### src/rtl/seq_alu_if.sv
// Request/response bundle between the pipeline controller and seq_alu.
interface seq_alu_if #(
  parameter int unsigned WIDTH = 8
);
  logic             Start;
  logic [WIDTH-1:0] InputA;
  logic [WIDTH-1:0] InputB;
  logic             SC_in;
  logic [3:0]       OP;
  logic [WIDTH-1:0] Out;
  logic             SC_out;
  logic             Zero;
  logic             Busy;
  logic             Done;

  modport master (
    output Start, InputA, InputB, SC_in, OP,
    input  Out, SC_out, Zero, Busy, Done
  );

  modport slave (
    input  Start, InputA, InputB, SC_in, OP,
    output Out, SC_out, Zero, Busy, Done
  );
endinterface

### src/rtl/seq_alu.sv
// Registered multi-cycle ALU: single-cycle logic/arith ops, shift-add MUL,
// and bit-serial shift-by-N, behind a Start/Busy/Done handshake.
module seq_alu #(
  parameter int unsigned WIDTH  = 8,
  parameter int unsigned MUL_EN = 1
) (
  input logic      Clk,
  input logic      Reset,
  seq_alu_if.slave bus
);
  localparam int unsigned SHAMT_W = $clog2(WIDTH) + 1;
  localparam int unsigned ACC_W   = 2 * WIDTH;

  localparam logic [3:0] OP_LSH  = 4'b0000;
  localparam logic [3:0] OP_RSH  = 4'b0001;
  localparam logic [3:0] OP_AND  = 4'b0010;
  localparam logic [3:0] OP_OR   = 4'b0011;
  localparam logic [3:0] OP_SHLN = 4'b0100;
  localparam logic [3:0] OP_SHRN = 4'b0101;
  localparam logic [3:0] OP_GEQ  = 4'b1000;
  localparam logic [3:0] OP_EQ   = 4'b1001;
  localparam logic [3:0] OP_NEG  = 4'b1010;
  localparam logic [3:0] OP_ADD  = 4'b1011;
  localparam logic [3:0] OP_MUL  = 4'b1100;
  localparam logic [3:0] OP_NEQ  = 4'b1101;

  typedef enum logic [1:0] {S_IDLE, S_RUN, S_FINISH} state_e;

  state_e             state_q,   state_d;
  logic [3:0]         op_q,      op_d;
  logic [WIDTH-1:0]   a_q,       a_d;
  logic [WIDTH-1:0]   b_q,       b_d;
  logic               sc_in_q,   sc_in_d;
  logic [ACC_W-1:0]   acc_q,     acc_d;
  logic [SHAMT_W-1:0] cnt_q,     cnt_d;
  logic               sc_last_q, sc_last_d;
  logic [WIDTH-1:0]   out_q,     out_d;
  logic               sc_out_q,  sc_out_d;
  logic               zero_q,    zero_d;
  logic               busy_q,    busy_d;
  logic               done_q,    done_d;

  logic [SHAMT_W-1:0] shamt_c;
  logic [WIDTH:0]     add_c;
  logic [WIDTH:0]     mul_sum_c;
  logic [WIDTH-1:0]   res_c;
  logic               res_sc_c;

  // Shift count saturates at WIDTH so a large B never wraps the counter.
  always_comb begin
    shamt_c = (bus.InputB > WIDTH'(WIDTH)) ? SHAMT_W'(WIDTH)
                                           : bus.InputB[SHAMT_W-1:0];
  end

  // Adder and one shift-add multiply step (upper half += A if LSB set, then shift right).
  always_comb begin
    add_c     = {1'b0, a_q} + {1'b0, b_q} + (WIDTH+1)'(sc_in_q);
    mul_sum_c = {1'b0, acc_q[ACC_W-1:WIDTH]} + (acc_q[0] ? {1'b0, a_q} : '0);
  end

  // Final result from latched operands / accumulator, consumed in FINISH.
  always_comb begin
    res_c    = '0;
    res_sc_c = 1'b0;
    case (op_q)
      OP_LSH:  begin res_c = {a_q[WIDTH-2:0], sc_in_q}; res_sc_c = a_q[WIDTH-1]; end
      OP_RSH:  begin res_c = {sc_in_q, a_q[WIDTH-1:1]}; res_sc_c = a_q[0]; end
      OP_AND:  res_c = a_q & b_q;
      OP_OR:   res_c = a_q | b_q;
      OP_SHLN, OP_SHRN: begin res_c = acc_q[WIDTH-1:0]; res_sc_c = sc_last_q; end
      OP_GEQ:  res_c = WIDTH'(a_q >= b_q);
      OP_EQ:   res_c = WIDTH'(a_q == b_q);
      OP_NEQ:  res_c = WIDTH'(a_q != b_q);
      OP_NEG:  res_c = (~a_q) + WIDTH'(1);
      OP_ADD:  {res_sc_c, res_c} = add_c;
      OP_MUL: begin
        if (MUL_EN != 0) begin
          res_c    = acc_q[WIDTH-1:0];
          res_sc_c = |acc_q[ACC_W-1:WIDTH];
        end
      end
      default: ;
    endcase
  end

  // Next-state and next-output logic for the IDLE/RUN/FINISH sequencer.
  always_comb begin
    state_d   = state_q;
    op_d      = op_q;
    a_d       = a_q;
    b_d       = b_q;
    sc_in_d   = sc_in_q;
    acc_d     = acc_q;
    cnt_d     = cnt_q;
    sc_last_d = sc_last_q;
    out_d     = out_q;
    sc_out_d  = sc_out_q;
    zero_d    = zero_q;
    busy_d    = busy_q;
    done_d    = 1'b0;
    case (state_q)
      S_IDLE: begin
        if (bus.Start) begin
          op_d      = bus.OP;
          a_d       = bus.InputA;
          b_d       = bus.InputB;
          sc_in_d   = bus.SC_in;
          busy_d    = 1'b1;
          sc_last_d = 1'b0;
          acc_d     = '0;
          cnt_d     = '0;
          state_d   = S_FINISH;
          if (bus.OP == OP_MUL && MUL_EN != 0) begin
            acc_d   = ACC_W'(bus.InputB);
            cnt_d   = SHAMT_W'(WIDTH);
            state_d = S_RUN;
          end else if (bus.OP == OP_SHLN || bus.OP == OP_SHRN) begin
            acc_d = ACC_W'(bus.InputA);
            cnt_d = shamt_c;
            if (shamt_c != '0) state_d = S_RUN;
          end
        end
      end
      S_RUN: begin
        cnt_d = cnt_q - SHAMT_W'(1);
        if (cnt_q == SHAMT_W'(1)) state_d = S_FINISH;
        case (op_q)
          OP_SHLN: begin
            sc_last_d = acc_q[WIDTH-1];
            acc_d     = ACC_W'({acc_q[WIDTH-2:0], 1'b0});
          end
          OP_SHRN: begin
            sc_last_d = acc_q[0];
            acc_d     = ACC_W'(acc_q[WIDTH-1:1]);
          end
          default: acc_d = {mul_sum_c, acc_q[WIDTH-1:1]};
        endcase
      end
      S_FINISH: begin
        out_d    = res_c;
        sc_out_d = res_sc_c;
        zero_d   = (res_c == '0);
        done_d   = 1'b1;
        busy_d   = 1'b0;
        state_d  = S_IDLE;
      end
      default: state_d = S_IDLE;
    endcase
  end

  // State and result registers; reset discards any in-flight operation.
  always_ff @(posedge Clk or posedge Reset) begin
    if (Reset) begin
      state_q   <= S_IDLE;
      op_q      <= '0;
      a_q       <= '0;
      b_q       <= '0;
      sc_in_q   <= 1'b0;
      acc_q     <= '0;
      cnt_q     <= '0;
      sc_last_q <= 1'b0;
      out_q     <= '0;
      sc_out_q  <= 1'b0;
      zero_q    <= 1'b1;
      busy_q    <= 1'b0;
      done_q    <= 1'b0;
    end else begin
      state_q   <= state_d;
      op_q      <= op_d;
      a_q       <= a_d;
      b_q       <= b_d;
      sc_in_q   <= sc_in_d;
      acc_q     <= acc_d;
      cnt_q     <= cnt_d;
      sc_last_q <= sc_last_d;
      out_q     <= out_d;
      sc_out_q  <= sc_out_d;
      zero_q    <= zero_d;
      busy_q    <= busy_d;
      done_q    <= done_d;
    end
  end

  assign bus.Out    = out_q;
  assign bus.SC_out = sc_out_q;
  assign bus.Zero   = zero_q;
  assign bus.Busy   = busy_q;
  assign bus.Done   = done_q;
endmodule

### src/flat_wrapper.sv
// flat-port wrapper written by rule: the top's interface ports become plain ports
module seq_alu_flat 
#(
  parameter int unsigned WIDTH  = 8,
  parameter int unsigned MUL_EN = 1
)
  (Clk, Reset, bus_Start, bus_InputA, bus_InputB, bus_SC_in, bus_OP, bus_Out, bus_SC_out, bus_Zero, bus_Busy, bus_Done);
  seq_alu_if #(.WIDTH(WIDTH)) bus_i ();
  input logic Clk;
  input logic Reset;
  input wire logic [$bits(bus_i.Start)-1:0] bus_Start;
  input wire logic [$bits(bus_i.InputA)-1:0] bus_InputA;
  input wire logic [$bits(bus_i.InputB)-1:0] bus_InputB;
  input wire logic [$bits(bus_i.SC_in)-1:0] bus_SC_in;
  input wire logic [$bits(bus_i.OP)-1:0] bus_OP;
  output wire logic [$bits(bus_i.Out)-1:0] bus_Out;
  output wire logic [$bits(bus_i.SC_out)-1:0] bus_SC_out;
  output wire logic [$bits(bus_i.Zero)-1:0] bus_Zero;
  output wire logic [$bits(bus_i.Busy)-1:0] bus_Busy;
  output wire logic [$bits(bus_i.Done)-1:0] bus_Done;
  assign bus_i.Start = bus_Start;
  assign bus_i.InputA = bus_InputA;
  assign bus_i.InputB = bus_InputB;
  assign bus_i.SC_in = bus_SC_in;
  assign bus_i.OP = bus_OP;
  assign bus_Out = bus_i.Out;
  assign bus_SC_out = bus_i.SC_out;
  assign bus_Zero = bus_i.Zero;
  assign bus_Busy = bus_i.Busy;
  assign bus_Done = bus_i.Done;
  seq_alu #(.WIDTH(WIDTH), .MUL_EN(MUL_EN)) u_core (.Clk(Clk), .Reset(Reset), .bus(bus_i));
endmodule
### config.mk
export PLATFORM = ihp-sg13g2
export DESIGN_NAME = seq_alu_flat
export DESIGN_NICKNAME = d
export VERILOG_FILES = /design/src/rtl/seq_alu_if.sv /design/src/rtl/seq_alu.sv /design/src/flat_wrapper.sv
export SDC_FILE = /design/constraint.sdc
export NUM_CORES = 1
export LEC_CHECK = 0
export ABC_AREA = 1
export ABC_CLOCK_PERIOD_IN_PS = 4400
export BUFFER_PORTS_ARGS = -buffer_cell sg13g2_buf_2
export CORE_UTILIZATION = 50
export CTS_CLUSTER_DIAMETER = 150
export CTS_CLUSTER_SIZE = 6
export DETAILED_ROUTE_END_ITERATION = 8
export GPL_ROUTABILITY_DRIVEN = 0
export PLACE_DENSITY = 0.8
export SETUP_SLACK_MARGIN = 0.05
export SKIP_CTS_REPAIR_TIMING = 1
export SYNTH_ARGS = -nofsm -noshare
export SYNTH_HDL_FRONTEND = slang
export SYNTH_SLANG_ARGS = --single-unit
export TNS_END_PERCENT = 5
### constraint.sdc
create_clock -name Clk -period 4.4 [get_ports Clk]
set_clock_uncertainty 0.2 [all_clocks]
set_input_delay 0 -clock Clk [delete_from_list [all_inputs] [get_ports Clk]]
set_output_delay 0 -clock Clk [all_outputs]
set_load 0.02 [all_outputs]
# Yosys cells after proc, flatten, opt, wreduce, memory -nomap -nowiden
# Cells that the tools add are included.
dict set report word_totals {
  reg_bits 56
  word_cells 85
}
dict set report classes {
  n_addsub 5
  n_lt_le_gt_ge 2
  n_eq_ne 22
  mux 25
  bitwise 3
  reduce_logical 15
}
# cell count
set ops {}
lappend ops {{$pmux W8 S10} 1}
lappend ops {{$pmux W16 S2} 2}
lappend ops {{$mux W16} 2}
lappend ops {{$eq A4 B4 Y1 const B} 7}
lappend ops {{$eq A4 B3 Y1 const B} 4}
lappend ops {{$mux W4} 4}
lappend ops {{$mux W8} 2}
lappend ops {{$mux W2} 5}
lappend ops {{$add A8 B8 Y9} 1}
lappend ops {{$add A8 B9 Y9} 1}
lappend ops {{$add A9 B1 Y9} 1}
lappend ops {{$add A8 B1 Y8 const B} 1}
lappend ops {{$and A8 B8 Y8} 1}
lappend ops {{$eq A4 B1 Y1 const B} 2}
lappend ops {{$eq A4 B2 Y1 const B} 2}
lappend ops {{$eq A8 B8 Y1} 1}
lappend ops {{$ge A8 B8 Y1} 1}
lappend ops {{$gt A8 B4 Y1 const B} 1}
lappend ops {{$logic_not A8 Y1} 1}
lappend ops {{$ne A8 B8 Y1} 1}
lappend ops {{$not A8 Y8} 1}
lappend ops {{$or A8 B8 Y8} 1}
lappend ops {{$pmux W4 S2} 1}
lappend ops {{$reduce_and A2 Y1} 4}
lappend ops {{other kinds (19)} 24}

# Depth between registers and ports, before layout
# Gate-level depths: netlist of the first run.
dict set report logic_depth {
  depth_word 8
  ltp_mapped 20
  mapped_depth_nobuf 20
}

# Worst setup path after synthesis of the first run
# No wires, ideal clock.
dict set report synth_timing {
  path_type {flip-flop to flip-flop}
  startpoint {register u_core.a_q[0]}
  endpoint {register u_core.zero_q (netlist: u_core.bus.Zero)}
  setup_time_ns 0.118
  t_arrival_ns 1.317
  t_required_ns 4.082
  path_slack_ns 2.765
  path_stages_with_launch 19
  path_buffers 0
  cell_sequence {dfrbpq_1 -> xor2_1 -> nand2_2 -> nand2_2 -> nand2_2 -> nand2_2 -> nand2_2 -> nand2_2 -> nand2_2 -> nand2_2 -> nand2_2 -> nand2_2 -> nand2_2 -> nand3_1 -> nand2_2 -> nor2_1 -> nor2b_2 -> nor2b_2 -> nor2b_2}
}
dict set report synth_via {
  elab_chain_cells 4
  word_cells_on_any_way 11
}
# item line
set synth_lines {}
lappend synth_lines {{start, declared} seq_alu.sv:31} ;# logic [WIDTH-1:0] a_q, a_d;
lappend synth_lines {{start signal, assigned} seq_alu.sv:156} ;# a_q <= '0;
lappend synth_lines {{start signal, assigned} seq_alu.sv:170} ;# a_q <= a_d;
lappend synth_lines {{$add A8 B8 Y9 / $not A8 Y8 (equally long branches)} {seq_alu.sv:57, seq_alu.sv:74}}
lappend synth_lines {{$add A9 B1 Y9 / $add A8 B1 Y8 (equally long branches)} {seq_alu.sv:57, seq_alu.sv:74}}
lappend synth_lines {{$pmux W8 S10 (*)} seq_alu.sv:65} ;# case (op_q)
lappend synth_lines {{$logic_not A8 Y1 (*)} seq_alu.sv:142} ;# zero_d = (res_c == '0);
lappend synth_lines {{end signal, assigned} seq_alu.sv:178} ;# zero_q <= zero_d;
lappend synth_lines {{end, declared} seq_alu.sv:39} ;# logic zero_q, zero_d;
# Mark *: on every way between the ends. The rest lies on a longest branch, timed or not.
# A chain may end at the register's enable or synchronous reset.

# Final worst setup path of the first run
# Ends and elaborated chain as after synthesis.

==> results of run 1 <==
-- Yosys cell counts (all sizes together) --
cell    instances  area, sq um
a21o            1         12.7
a21oi          40          363
a221oi          2         29.0
a22oi          20          217
and2            2         18.1
and3            1         12.7
buf            25          377
dfrbpq         56         2740
inv            86          513
mux2            4         72.6
nand2         105          864
nand2b          6         54.4
nand3          35          318
nand3b          2         25.4
nand4           3         32.7
nor2           58          428
nor2b          13          132
nor3           30          308
nor4            9         98.0
o21ai          55          499
xnor2           6         87.1
xor2            4         58.1
-- placed cells by master (no fill, tap or decap), types with 5 or more instances in the layout --
master         netlist  layout
o21ai_1             55      55
inv_1               79      79
nor4_1               9       9
buf_1               10      37
nand2b_1             6       6
nor2_1              56      56
nor2b_1              9       9
buf_4                3       9
nor3_1              25      25
nor3_2               5       5
dfrbpq_1            56      56
a22oi_1             20      20
dlygate4sd3_1        0      26
nand3_1             35      35
xnor2_1              6       6
buf_2                3      35
nand2_1             77      77
a21oi_1             40      40
nand2_2             28      28
-- kinds of logic (layout without fill, tap and decap cells) --
group	Yosys count	in the layout	synth area share
simple gates	264	264	0.315
compound gates	118	118	0.154
buf+inv	111	193	0.123
flops	56	56	0.378
xor+xnor	10	10	0.0200
mux	4	4	0.00999
-- flip-flops by register name (all words and copies together) (netlist names) --
name / flops
u_core.state_q: 2
u_core.op_q: 4
u_core.bus.Done: 1
u_core.bus.SC_out: 1
u_core.b_q: 8
u_core.bus.Zero: 1
u_core.cnt_q: 4
u_core.sc_last_q: 1
u_core.acc_q: 16
u_core.bus.Out: 8
u_core.bus.Busy: 1
u_core.a_q: 8
u_core.sc_in_q: 1
-- where the power goes --
group | internal, W | switching (W)
Clock | 0.0000757 | 0.000112
Combinational | 0.000424 | 0.000712
Sequential | 0.000999 | 0.000140
-- final timing paths --
check	start	to	slack, ns	cells past startpoint
max	u_core.a_q[0]	u_core.bus.Zero	2.38	15
max reg2reg	u_core.a_q[0]	u_core.bus.Zero	2.38	15
max in group asynchronous	Reset	u_core.sc_in_q	2.95	7
min in group asynchronous	Reset	u_core.cnt_q[3]	0.20	3
min reg2reg	u_core.bus.Busy	u_core.bus.Busy	0.09	2
min	u_core.bus.Busy	u_core.bus.Busy	0.09	2
-- metal layers --
| metal | track usage | routed length [um] | up-vias |
|---|---|---|---|
| Metal1 | - | - | 2056 |
| Metal2 | 0.213 | 7370 | 1806 |
| Metal3 | 0.135 | 6680 | 193 |
| Metal4 | 0.00454 | 1120 | 0 |
| Metal5 | 0 | 0 | - |
-- critical path, delay by kind of cell, from the launching register on --
kind | cells | cell delay (ns)
AND/OR/NAND/NOR | 10 | 0.87
buffers and inverters | 4 | 0.44
flip-flops | 1 | 0.21
AO/OA/AOI/OAI | 1 | 0.21
-- stage by stage --
stage	util	cells	power (W)	area, sq um
floorplan	-	563	0.00204	7260
global placement	0.531	610	0.00221	7470
detailed placement	0.531	610	0.00225	7470
CTS	0.541	619	0.00244	7600
global route	0.571	645	0.00264	8030
finish	0.571	645	0.00246	8030
-- area by class of cell --
| type | count | area (sq um) |
|---|---|---|
| Clock buffer | 9 | 131 |
| Fill cell | 783 | 6030 |
| Multi-Input combinational cell | 396 | 3630 |
| Inverter | 86 | 513 |
| Sequential cell | 56 | 2740 |
| Timing Repair Buffer | 98 | 1010 |
==> results.md, run 1 <==
Min path:
- The path class of the lowest-slack min-delay path is flip-flop to flip-flop.

Floorplan:
- The number of cell rows is 31.
- The flow inserted 0 tap cells.
- The effective utilization at floorplan is 0.517.
- From left edge to right edge, the die measures 156 um.
- The overall die area is 24,200 sq um.
- The boundary pin count is 36.
- The vertical extent of the die is 156 um.
- The area of the core is 14,100 sq um.

Placed design:
- Timing analysis after detailed placement gives a worst setup slack of 2.43 ns.
- The count of input and output buffers is 35.
- The placed wire-length estimate after detailed placement is 12.0 mm.

Pwr:
- The largest voltage drop on the vdd net is 8210 uV.
- The power per standard cell area is 307 nW/um^2.
- The cell leakage power is 422 nW.

Global route:
- The number of antenna violations at the first check in global routing is 0.
- The wire length of the first global-routing pass is 24.0 mm.
- Entering global routing, the biggest net connects 9 pins.
- The via count of the first global-routing pass is 3,896.
- The total congestion overflow after global routing is 0.
- Across every metal layer, demand over resource in global routing totals 0.0859.

Worst setup path:
- In this design, the stage delay of the slowest critical-path cell is 0.21 ns.
- Walking the worst path, the cells encountered are buf_1 -> nor2_1 -> inv_1 -> nor2_1 -> inv_1 -> nor2_1 -> inv_1 -> nor3_2 -> nor2_1 -> a221oi_1 -> nand2_2 -> nor2_1 -> nor2b_2 -> nor2b_2 -> nor2b_2.
- On the critical path, the stage with the largest delay is an instance of dfrbpq_1.
- Along the worst path, the maximum fanout reaches 8.
- The worst setup path is launched from a flip-flop.
- Data on the critical path arrives at its endpoint at 1.96 ns.
- Data on the critical path is required at its endpoint by 4.33 ns.
- The critical path endpoint category is a flip-flop.
- The most numerous cell type found on the critical path is nor2_1.
- The worst setup path category is flip-flop to flip-flop.

Route:
- Dividing the detail-routed wire length by the instance count gives 23.5 um.
- The final layout contains routed wiring with a total length of 15.2 mm.
- For this run, design rule violations remaining after detail routing come to 0.
- The routed layout has 4,055 vias.
- The iteration-0 DRC count of the detailed router is 340.
- The routed via count divided by cell count is 6.29.
- Once detail routing completed, the nets flagged for antenna violations numbered 0.
- For this run, the detailed router's first-pass iteration total came to 4.

Run:
- The tool flagged a number of max-cap violations equal to 0.

Synth:
- The post-synthesis sequential element count is 56.
- The post-synthesis cell type count is 33.
- For this run, the register share of the synthesized area comes to 0.378.
- The net count after synthesis is 587.
- The number of warning messages in the yosys log is 1.
- The average instance area after synthesis is 12.9 sq um.
- Summing every instance area after synthesis gives 7260 sq um.
- The cell count after synthesis is 563.

Layout:
- Of the cells placed in the final design, the portion with a size suffix greater than 1 is 0.140.
- The number of antenna diodes in the final layout is 0.
- The area overhead of the layout relative to synthesis is 10.5%.
- The net count reported at finish is 671.

Clock network:
- The number of buffers on the longest clock path is 2.
- The H-tree was split into 3 levels.
- Clock-pin slew was measured on the worst setup and hold paths at 0.05 ns.
- Clock tree synthesis inserted a total of 9 buffers.
- The source-to-sink clock delay at the later pin of the worst-skew pair is 0.24 ns.
- TritonCTS built the clock tree.
- The buffer type at the clock tree root is buf_4.
- For this design, the sink count on the clock tree is 56.

STA:
- The worst slew margin relative to its limit is 0.849.
- The post-route clock period utilization is 0.460.
- After routing, the total negative slack on setup checks comes to 0 ns.
- The number of max-fanout violations in the final report is 0.
- The setup slack of the critical path after layout is 2.38 ns.
- Setup repair after global routing left no endpoint under its margin.
- The worst path in the final design needs a cycle of 2.02 ns, including I/O delays and setup.
- The final-report max-slew violation count is 0.
- The maximum clock frequency is 495 MHz.
- The setup-violating endpoint count in the final report is 0.
- The post-route worst hold slack is 0.0944 ns.
- The final count of hold timing violations was 0.
- At the pin with the least slew margin, the transition time is 0.379 ns.

Status:
- The run finished with clean final reports.
No activity file was read; power rests on OpenSTA's default activity.
==> run 2: changes to the inputs <==
ABC_AREA = 0   (was 1)
ABC_CLOCK_PERIOD_IN_PS = 2100   (was 4400)
clock period = 2.1 ns   (was 4.4 ns; I/O delays follow)
==> results.md, run 2 <==
STA:
- The final count of hold timing violations was 0 (unchanged).
- The setup slack of the critical path after layout is 0.256 ns (-2.12 ns).
- Setup repair after global routing left no endpoint under its margin.
- The final-report max-slew violation count is 0 (unchanged).
- The total negative setup slack came to 0 ns (unchanged).
- The maximum clock frequency is 542 MHz (+9.6%).
- The setup-violating endpoint count in the final report came to 0 (unchanged).
- The worst slew margin relative to its limit was 0.776 (-0.0730).
- The transition time at the pin with the least slew margin is 0.562 ns (+0.183 ns).
- The post-route clock period utilization is 0.878 (+0.419).
- The number of max-fanout violations in the final report was 0 (unchanged).
- The final period demand of the worst path is 1.84 ns (-0.178 ns).

Worst setup path:
- The nature of the critical path startpoint is a flip-flop.
- The worst setup path is of the flip-flop to flip-flop kind.
- The signal on the critical path passes through buf_2 -> buf_1 -> xor2_1 -> a22oi_1 -> o21ai_1 -> a221oi_1 -> inv_1 -> or3_1 -> nor4_1 -> a22oi_1.
- The arrival time reported for the critical path endpoint was 1.76 ns (-0.20 ns).
- The critical path endpoint category is a flip-flop.
- The worst path required time was 2.02 ns (-2.31 ns).
- The maximum single-stage delay on the critical path is 0.26 ns (+0.05 ns).
- The maximum fanout along the worst path is 7 (-1).
- The highest-delay cell along the critical path is dfrbpq_1.
- The cell repeated most along the worst path is a22oi_1.

Global route:
- The number of antenna violations at the first check in global routing is 0 (unchanged).
- The global-route usage over all layers is 0.0858 (about the same).
- The via count of the first global-routing pass came to 3,951 (+1.4%).
- The wire length of the first global-routing pass was 25.5 mm (+6.2%).
- The total congestion overflow after global routing is 0 (unchanged).
- The maximum number of pins on one net before global-route repair is 9 (unchanged).

Layout:
- The share of layout cells above drive strength 1 was 0.0867 (-0.0529).
- The number of flip-flops in the largest register is 16 (unchanged).
- The area overhead of the layout relative to synthesis is 8.53%.
- The filler cell count in the final layout is 849 (+8.4%).
- Leaving out fill and tap cells, the most frequent cell in the layout is nand2_1.
- The number of non-filler instances in the completed layout was 623 (-3.4%).
- The net count reported at finish came to 649 (-3.3%).
- The most flop-heavy register is u_core.acc_q.
- The area of all sequential standard cells is 2740 sq um (unchanged).
- The final standard cell utilization of the core is 0.559 (-0.0122).
- The top cell types in the final layout, fill and taps aside, are nand2_1, o21ai_1, dfrbpq_1, buf_1, buf_2.
- The number of antenna repair diodes is 0 (unchanged).
- The combined area of the multi-input logic cells is 4210 sq um (+16%).

Synth:
- The post-synthesis cell type count is 34 (+3.0%).
- The share of the synthesized area in the top cell type is 0.357 (-0.0205).
- The post-synthesis sequential element count is 56 (unchanged).
- The most frequently used cell type in the post-synthesis netlist is nand2_1.
- In the synthesized netlist the dominant register cell turns out to be dfrbpq_1.
- The number of warning messages in the yosys log is 1 (unchanged).
- The average instance area after synthesis is 13.8 sq um (+6.9%).
- The net count after synthesis is 581 (-1.0%).
- The cell area after synthesis is 7680 sq um (+5.7%).
- By count the netlist is led by nand2_1, o21ai_1, dfrbpq_1.
- The cell count after synthesis is 557 (-1.1%).
- Yosys attributes the largest share of cell area to dfrbpq_1, o21ai_1, nand2_1, mux2_1, a221oi_1.
- The sequential share of the synthesized area is 0.357 (-0.0205).
- The largest area contributor in the netlist is dfrbpq_1.

Pwr:
- The largest voltage drop on the vdd net was 8670 uV (+5.5%).
- The cell leakage power is 451 nW (+7.0%).
- The power per standard cell area is 641 nW/um^2 (+110%).

Clock network:
- The buffer type at the clock tree root is buf_4.
- The clock slew at the register clock pins of the worst setup and hold paths came to 0.05 ns (about the same).
- The H-tree level count is 3 (unchanged).
- TritonCTS built the clock tree.
- The number of buffers on the longest clock path is 2 (unchanged).
- The source-to-sink clock delay at the later pin of the worst-skew pair came to 0.24 ns (about the same).
- The total CTS buffers is 9 (unchanged).
- The count of clock tree sinks was 56 (unchanged).

Route:
- The number of remaining DRC errors was 0 (unchanged).
- The count of antenna-violating nets left after detailed routing was 0 (unchanged).
- The post-detailed-route wirelength per cell came to 26.0 um (+11%).
- The total number of vias is 4,263 (+5.1%).
- The routed wire length came to 16.2 mm (+6.8%).
- The iteration-0 DRC count of the detailed router is 374 (+10%).
- The routed via count divided by cell count was 6.84 (+8.8%).
- The first-pass detailed-route iteration total is 4 (unchanged).

Floorplan:
- The boundary pin count is 36 (unchanged).
- The overall die area is 25,300 sq um (+4.4%).
- The width of the die is 159 um (+2.2%).
- The area of the core is 14,900 sq um (+6.1%).
- The vertical extent of the die is 159 um (+2.2%).
- The effective utilization at floorplan is 0.515 (-0.00181).
- The number of cell rows is 32 (+3.2%).
- The number of tapcells is 0 (unchanged).

Placed design:
- The number of cells in the design after placement is 591 (-3.1%).
- The count of input and output buffers is 35 (unchanged).
- The worst setup timing slack at the placement stage came to 0.293 ns (-2.13 ns).
- The placed wire-length estimate after detailed placement is 13.0 mm (+7.6%).

Status:
- The run finished with clean final reports.

Min path:
- The path class of the tightest hold or removal check is flip-flop to flip-flop.

Run:
- The number of max-capacitance violations reported came to 0 (unchanged).
==> run 2: cell types whose count changed in the layout (fill, tap and decap cells not counted), sizes merged, moves of 9 or more <==
cell    before  now
a21oi       40   28
mux2         4   22
nor2        58   36
xnor2        6   15
inv         86   32
o21ai       55   69
buf         81   96
nor3        30   16
nand2      105   75
nand3       35   13
or2          0   10
and2         2   19
a221oi       2   21
==> run 2: power by group <==
part	switching, W	total, W	internal, W
Clock	0.000215	0.000373	0.000158
Sequential	0.000303	0.00230	0.00200
Combinational	0.00157	0.00267	0.00110
Total	0.00209	0.00535	0.00325
==> run 2: worst paths after layout <==
kind	slack [ns]	to	cells after the start	startpoint
min in group asynchronous	0.24	u_core.acc_q[11]	3	Reset
worst max register to register	0.26	u_core.bus.Zero	10	u_core.a_q[1]
worst min register to register	0.08	u_core.bus.Out[4]	2	u_core.bus.Out[4]
worst max-delay path	0.26	u_core.bus.Zero	10	u_core.a_q[1]
worst min-delay path	0.08	u_core.bus.Out[4]	2	u_core.bus.Out[4]
max in group asynchronous	0.92	u_core.op_q[1]	5	Reset
==> run 2: per-layer routing <==
metal | vias up | GRT usage | routed length (um) | part of all wire
Metal1 | 2099 | - | - | -
Metal2 | 1908 | 0.225 | 7920 | 0.49
Metal3 | 256 | 0.125 | 6810 | 0.42
Metal4 | 0 | 0.00571 | 1470 | 0.091
Metal5 | - | 0 | 0 | 0
==> run 2: through the flow <==
step                total power (W)  hold slack [ns]  area (sq um)
floorplan                   0.00440           -0.104          7680
global placement            0.00484          -0.0319          7830
detailed placement          0.00493          -0.0290          7830
CTS                         0.00530           -0.285          7960
global route                0.00573           0.0997          8340
finish                      0.00535           0.0825          8340
==> run 2: worst max-delay path: cells and delay by family (launching register included) <==
kind / cells / cell delay, ns
and+or+nand+nor: 2 / 0.31
xor gates and xnor gates: 1 / 0.08
DFF: 1 / 0.26
AOI/OAI and AO/OA: 4 / 0.52
buffers and inverters: 3 / 0.35
==> run 2: layout make-up <==
class,count,share of cell area
multi-input cells,416,0.506
repair buffers,110,0.129
flip-flops and latches,56,0.329
inverters,32,0.0209
clock buffers,9,0.0157
==> run 2: cell families after synthesis <==
group           synth area share
compound gates             0.191
xor+xnor                  0.0491
buf+inv                   0.0942
flops                      0.357
mux                       0.0520
simple gates               0.256
==> run 3: changes to the inputs <==
ABC_AREA = 1   (was 0)
==> results.md, run 3 (synthesis gave the netlist of run 1 again) <==
Status:
- The flow ran to the end, and the final reports show no timing, DRC or antenna violations.

Clock network:
- The CTS tree is built.
- The source-to-sink clock delay at the later pin of the worst-skew pair is 0.24 ns (about the same).
- The clock slew at the register clock pins of the worst setup and hold paths is 0.05 ns (about the same).
- The total CTS buffers is 9 (unchanged).
- The count of clock tree sinks came to 56 (unchanged).
- The H-tree level count is 3 (unchanged).
- The number of buffers on the longest clock path is 2 (unchanged).
- CTS placed an instance of buf_4 at the clock tree root.

STA:
- The post-route clock period utilization came to 0.921 (+0.0432).
- The number of max-fanout violations in the final report was 0 (unchanged).
- The final-report max-slew violation count came to 0 (unchanged).
- The final count of hold timing violations is 0 (unchanged).
- The final period demand of the worst path is 1.94 ns (+0.0908 ns).
- The worst slew margin relative to its limit is 0.855 (+0.0789).
- Setup repair after global routing could not meet its margin everywhere.
- The maximum clock frequency came to 517 MHz (-4.7%).
- The setup-violating endpoint count in the final report is 0 (unchanged).
- The transition time at the pin with the least slew margin is 0.365 ns (-0.198 ns).
- The total negative setup slack was 0 ns (unchanged).

Pwr:
- The cell leakage power was 412 nW (-8.7%).
- The largest voltage drop on the vdd net is 12,700 uV (+47%).
- The reported net switching power is 0.00208 W (-0.38%).
- The cell-internal power is 0.00319 W (-1.9%).
- The relative contribution of combinational cells to total power is 0.470 (-0.029).
- The power per standard cell area is 649 nW/um^2 (+1.2%).
- The switching portion of total power came to 0.395 (+0.00355).
- The clock power share is 0.075 (+0.005).
- The total power of the final layout is 0.00528 W (-1.3%).
- The portion of total power attributed to sequential cells is 0.454 (+0.023).

Global route:
- The via count of the first global-routing pass is 3,904 (-1.2%).
- The global-route usage over all layers was 0.0885 (+0.00272).
- The global routing usage on Metal2 came to 0.225 (-0.000438).
- The Metal4 layer usage reported by global route came to 0.00492 (-0.000787).
- The total congestion overflow after global routing was 0 (unchanged).
- The maximum number of pins on one net before global-route repair is 9 (unchanged).
- The wire length of the first global-routing pass is 24.6 mm (-3.3%).
- The Metal3 routing resource usage after global routing is 0.135 (+0.00994).
- The number of antenna violations at the first check in global routing came to 0 (unchanged).
- The global routing stage identified its most utilized layer as Metal2.

Worst setup path:
- The maximum fanout along the worst path came to 7 (unchanged).
- The worst path required time is 2.03 ns (about the same).
- The worst setup path category is flip-flop to flip-flop.
- The reg2reg setup slack is 0.16 ns (-0.09 ns).
- The critical path endpoint category is a flip-flop.
- The nature of the critical path startpoint is a flip-flop.
- The number of cells traversed by the worst register-to-register path is 17 (+7).
- The arrival time reported for the critical path endpoint is 1.87 ns (+0.11 ns).

Layout:
- Ranked by flip-flop count, first place goes to u_core.acc_q.
- The area overhead of the layout relative to synthesis is 11.9%.
- In the layout the commonest cells are inv_1, nand2_1, nor2_1, o21ai_1, dfrbpq_1.
- The number of antenna repair diodes is 0 (unchanged).
- Leaving out fill and tap cells, the most frequent cell in the layout is inv_1.
- The share of layout cells above drive strength 1 is 0.141 (+0.0542).
- The net count reported at finish came to 679 (+4.6%).
- The number of flip-flops in the largest register is 16 (unchanged).

Route:
- The number of remaining DRC errors is 0 (unchanged).
- The post-detailed-route wirelength per cell is 24.5 um (-5.7%).
- The routed wire length came to 16.0 mm (-1.2%).
- The first-pass detailed-route iteration total is 4 (unchanged).
- The count of antenna-violating nets left after detailed routing came to 0 (unchanged).
- The routed via count divided by cell count came to 6.34 (-7.3%).
- The iteration-0 DRC count of the detailed router is 347 (-7.2%).
- The total number of vias is 4,142 (-2.8%).

Floorplan:
- The effective utilization at floorplan is 0.517 (+0.00181).
- The number of tapcells is 0 (unchanged).
- The vertical extent of the die was 156 um (-2.1%).
- The boundary pin count was 36 (unchanged).
- The area of the core was 14,100 sq um (-5.8%).
- The number of cell rows was 31 (-3.1%).
- The overall die area came to 24,200 sq um (-4.2%).
- The width of the die is 156 um (-2.1%).

Min path:
- The instance count along the most critical hold path is 2 (unchanged).
- The min-delay analysis places its worst path in the category flip-flop to flip-flop.

Placed design:
- The count of input and output buffers is 35 (unchanged).
- The placed wire-length estimate after detailed placement came to 12.5 mm (-3.7%).

Run:
- The number of max-capacitance violations reported is 0 (unchanged).
run 3: changes by cell type in the layout (fill, tap and decap cells not counted), moves of 14 or more:
| cell | previous run | this run |
|---|---|---|
| nor2_1 | 33 | 56 |
| o21ai_1 | 69 | 55 |
| a221oi_1 | 21 | 2 |
| nand2_2 | 1 | 28 |
| mux2_1 | 22 | 4 |
| nand3_1 | 13 | 35 |
| and2_1 | 19 | 2 |
| inv_1 | 32 | 79 |
run 3: worst max-delay path, stage by stage (launching register included):
cell	delay (ns)
dfrbpq_1	0.27
buf_1	0.18
nor2b_1	0.10
o21ai_1	0.07
nand2_1	0.05
nand2_1	0.09
nand2_1	0.06
nand2_1	0.05
nand2_1	0.04
nand2_1	0.07
nand2_1	0.06
nand3_1	0.09
nor2_1	0.08
nand4_1	0.10
nor2_1	0.08
nor2b_2	0.11
nor2b_2	0.11
nor2b_2	0.03
run 3: layer usage:
metal,vias up,wire length [um]
Metal5,-,21
Metal4,2,1080
Metal3,196,6890
Metal2,1869,8010
Metal1,2075,-
run 3: worst paths after layout:
kind,start,end
setup / recovery,u_core.a_q[0],u_core.bus.Zero
hold / removal,u_core.bus.Busy,u_core.bus.Busy
setup reg to reg,u_core.a_q[0],u_core.bus.Zero
hold reg to reg,u_core.bus.Busy,u_core.bus.Busy
max in group asynchronous,Reset,u_core.op_q[2]
min in group asynchronous,Reset,u_core.cnt_q[3]
run 3: metrics by stage:
stage                     hold WS (ns)  area [sq um]  utilization  setup WS, ns  instances
after floorplan                -0.0968          7260            -         0.465        563
after global placement        -0.00637          7500        0.533         0.233        613
after detailed placement      -0.00988          7500        0.533         0.181        613
after CTS                       -0.264          7630        0.542         0.182        622
after global routing             0.115          8130        0.578        0.0431        653
final                            0.105          8130        0.578         0.165        653
run 3: area by class of cell:
| cell class | instances | area, sq um |
|---|---|---|
| Clock buffer | 9 | 131 |
| Fill cell | 797 | 5930 |
| Inverter | 86 | 513 |
| Multi-Input combinational cell | 396 | 3630 |
| Sequential cell | 56 | 2750 |
| Timing Repair Buffer | 106 | 1110 |
run 3: power by group through the flow:
stage	logic (W)	clock network (W)	registers, W
after floorplan	0.00194	0	0.00232
after global placement	0.00227	0	0.00240
after detailed placement	0.00235	0	0.00241
after CTS	0.00236	0.000402	0.00239
after global routing	0.00276	0.000443	0.00244
final	0.00248	0.000396	0.00240
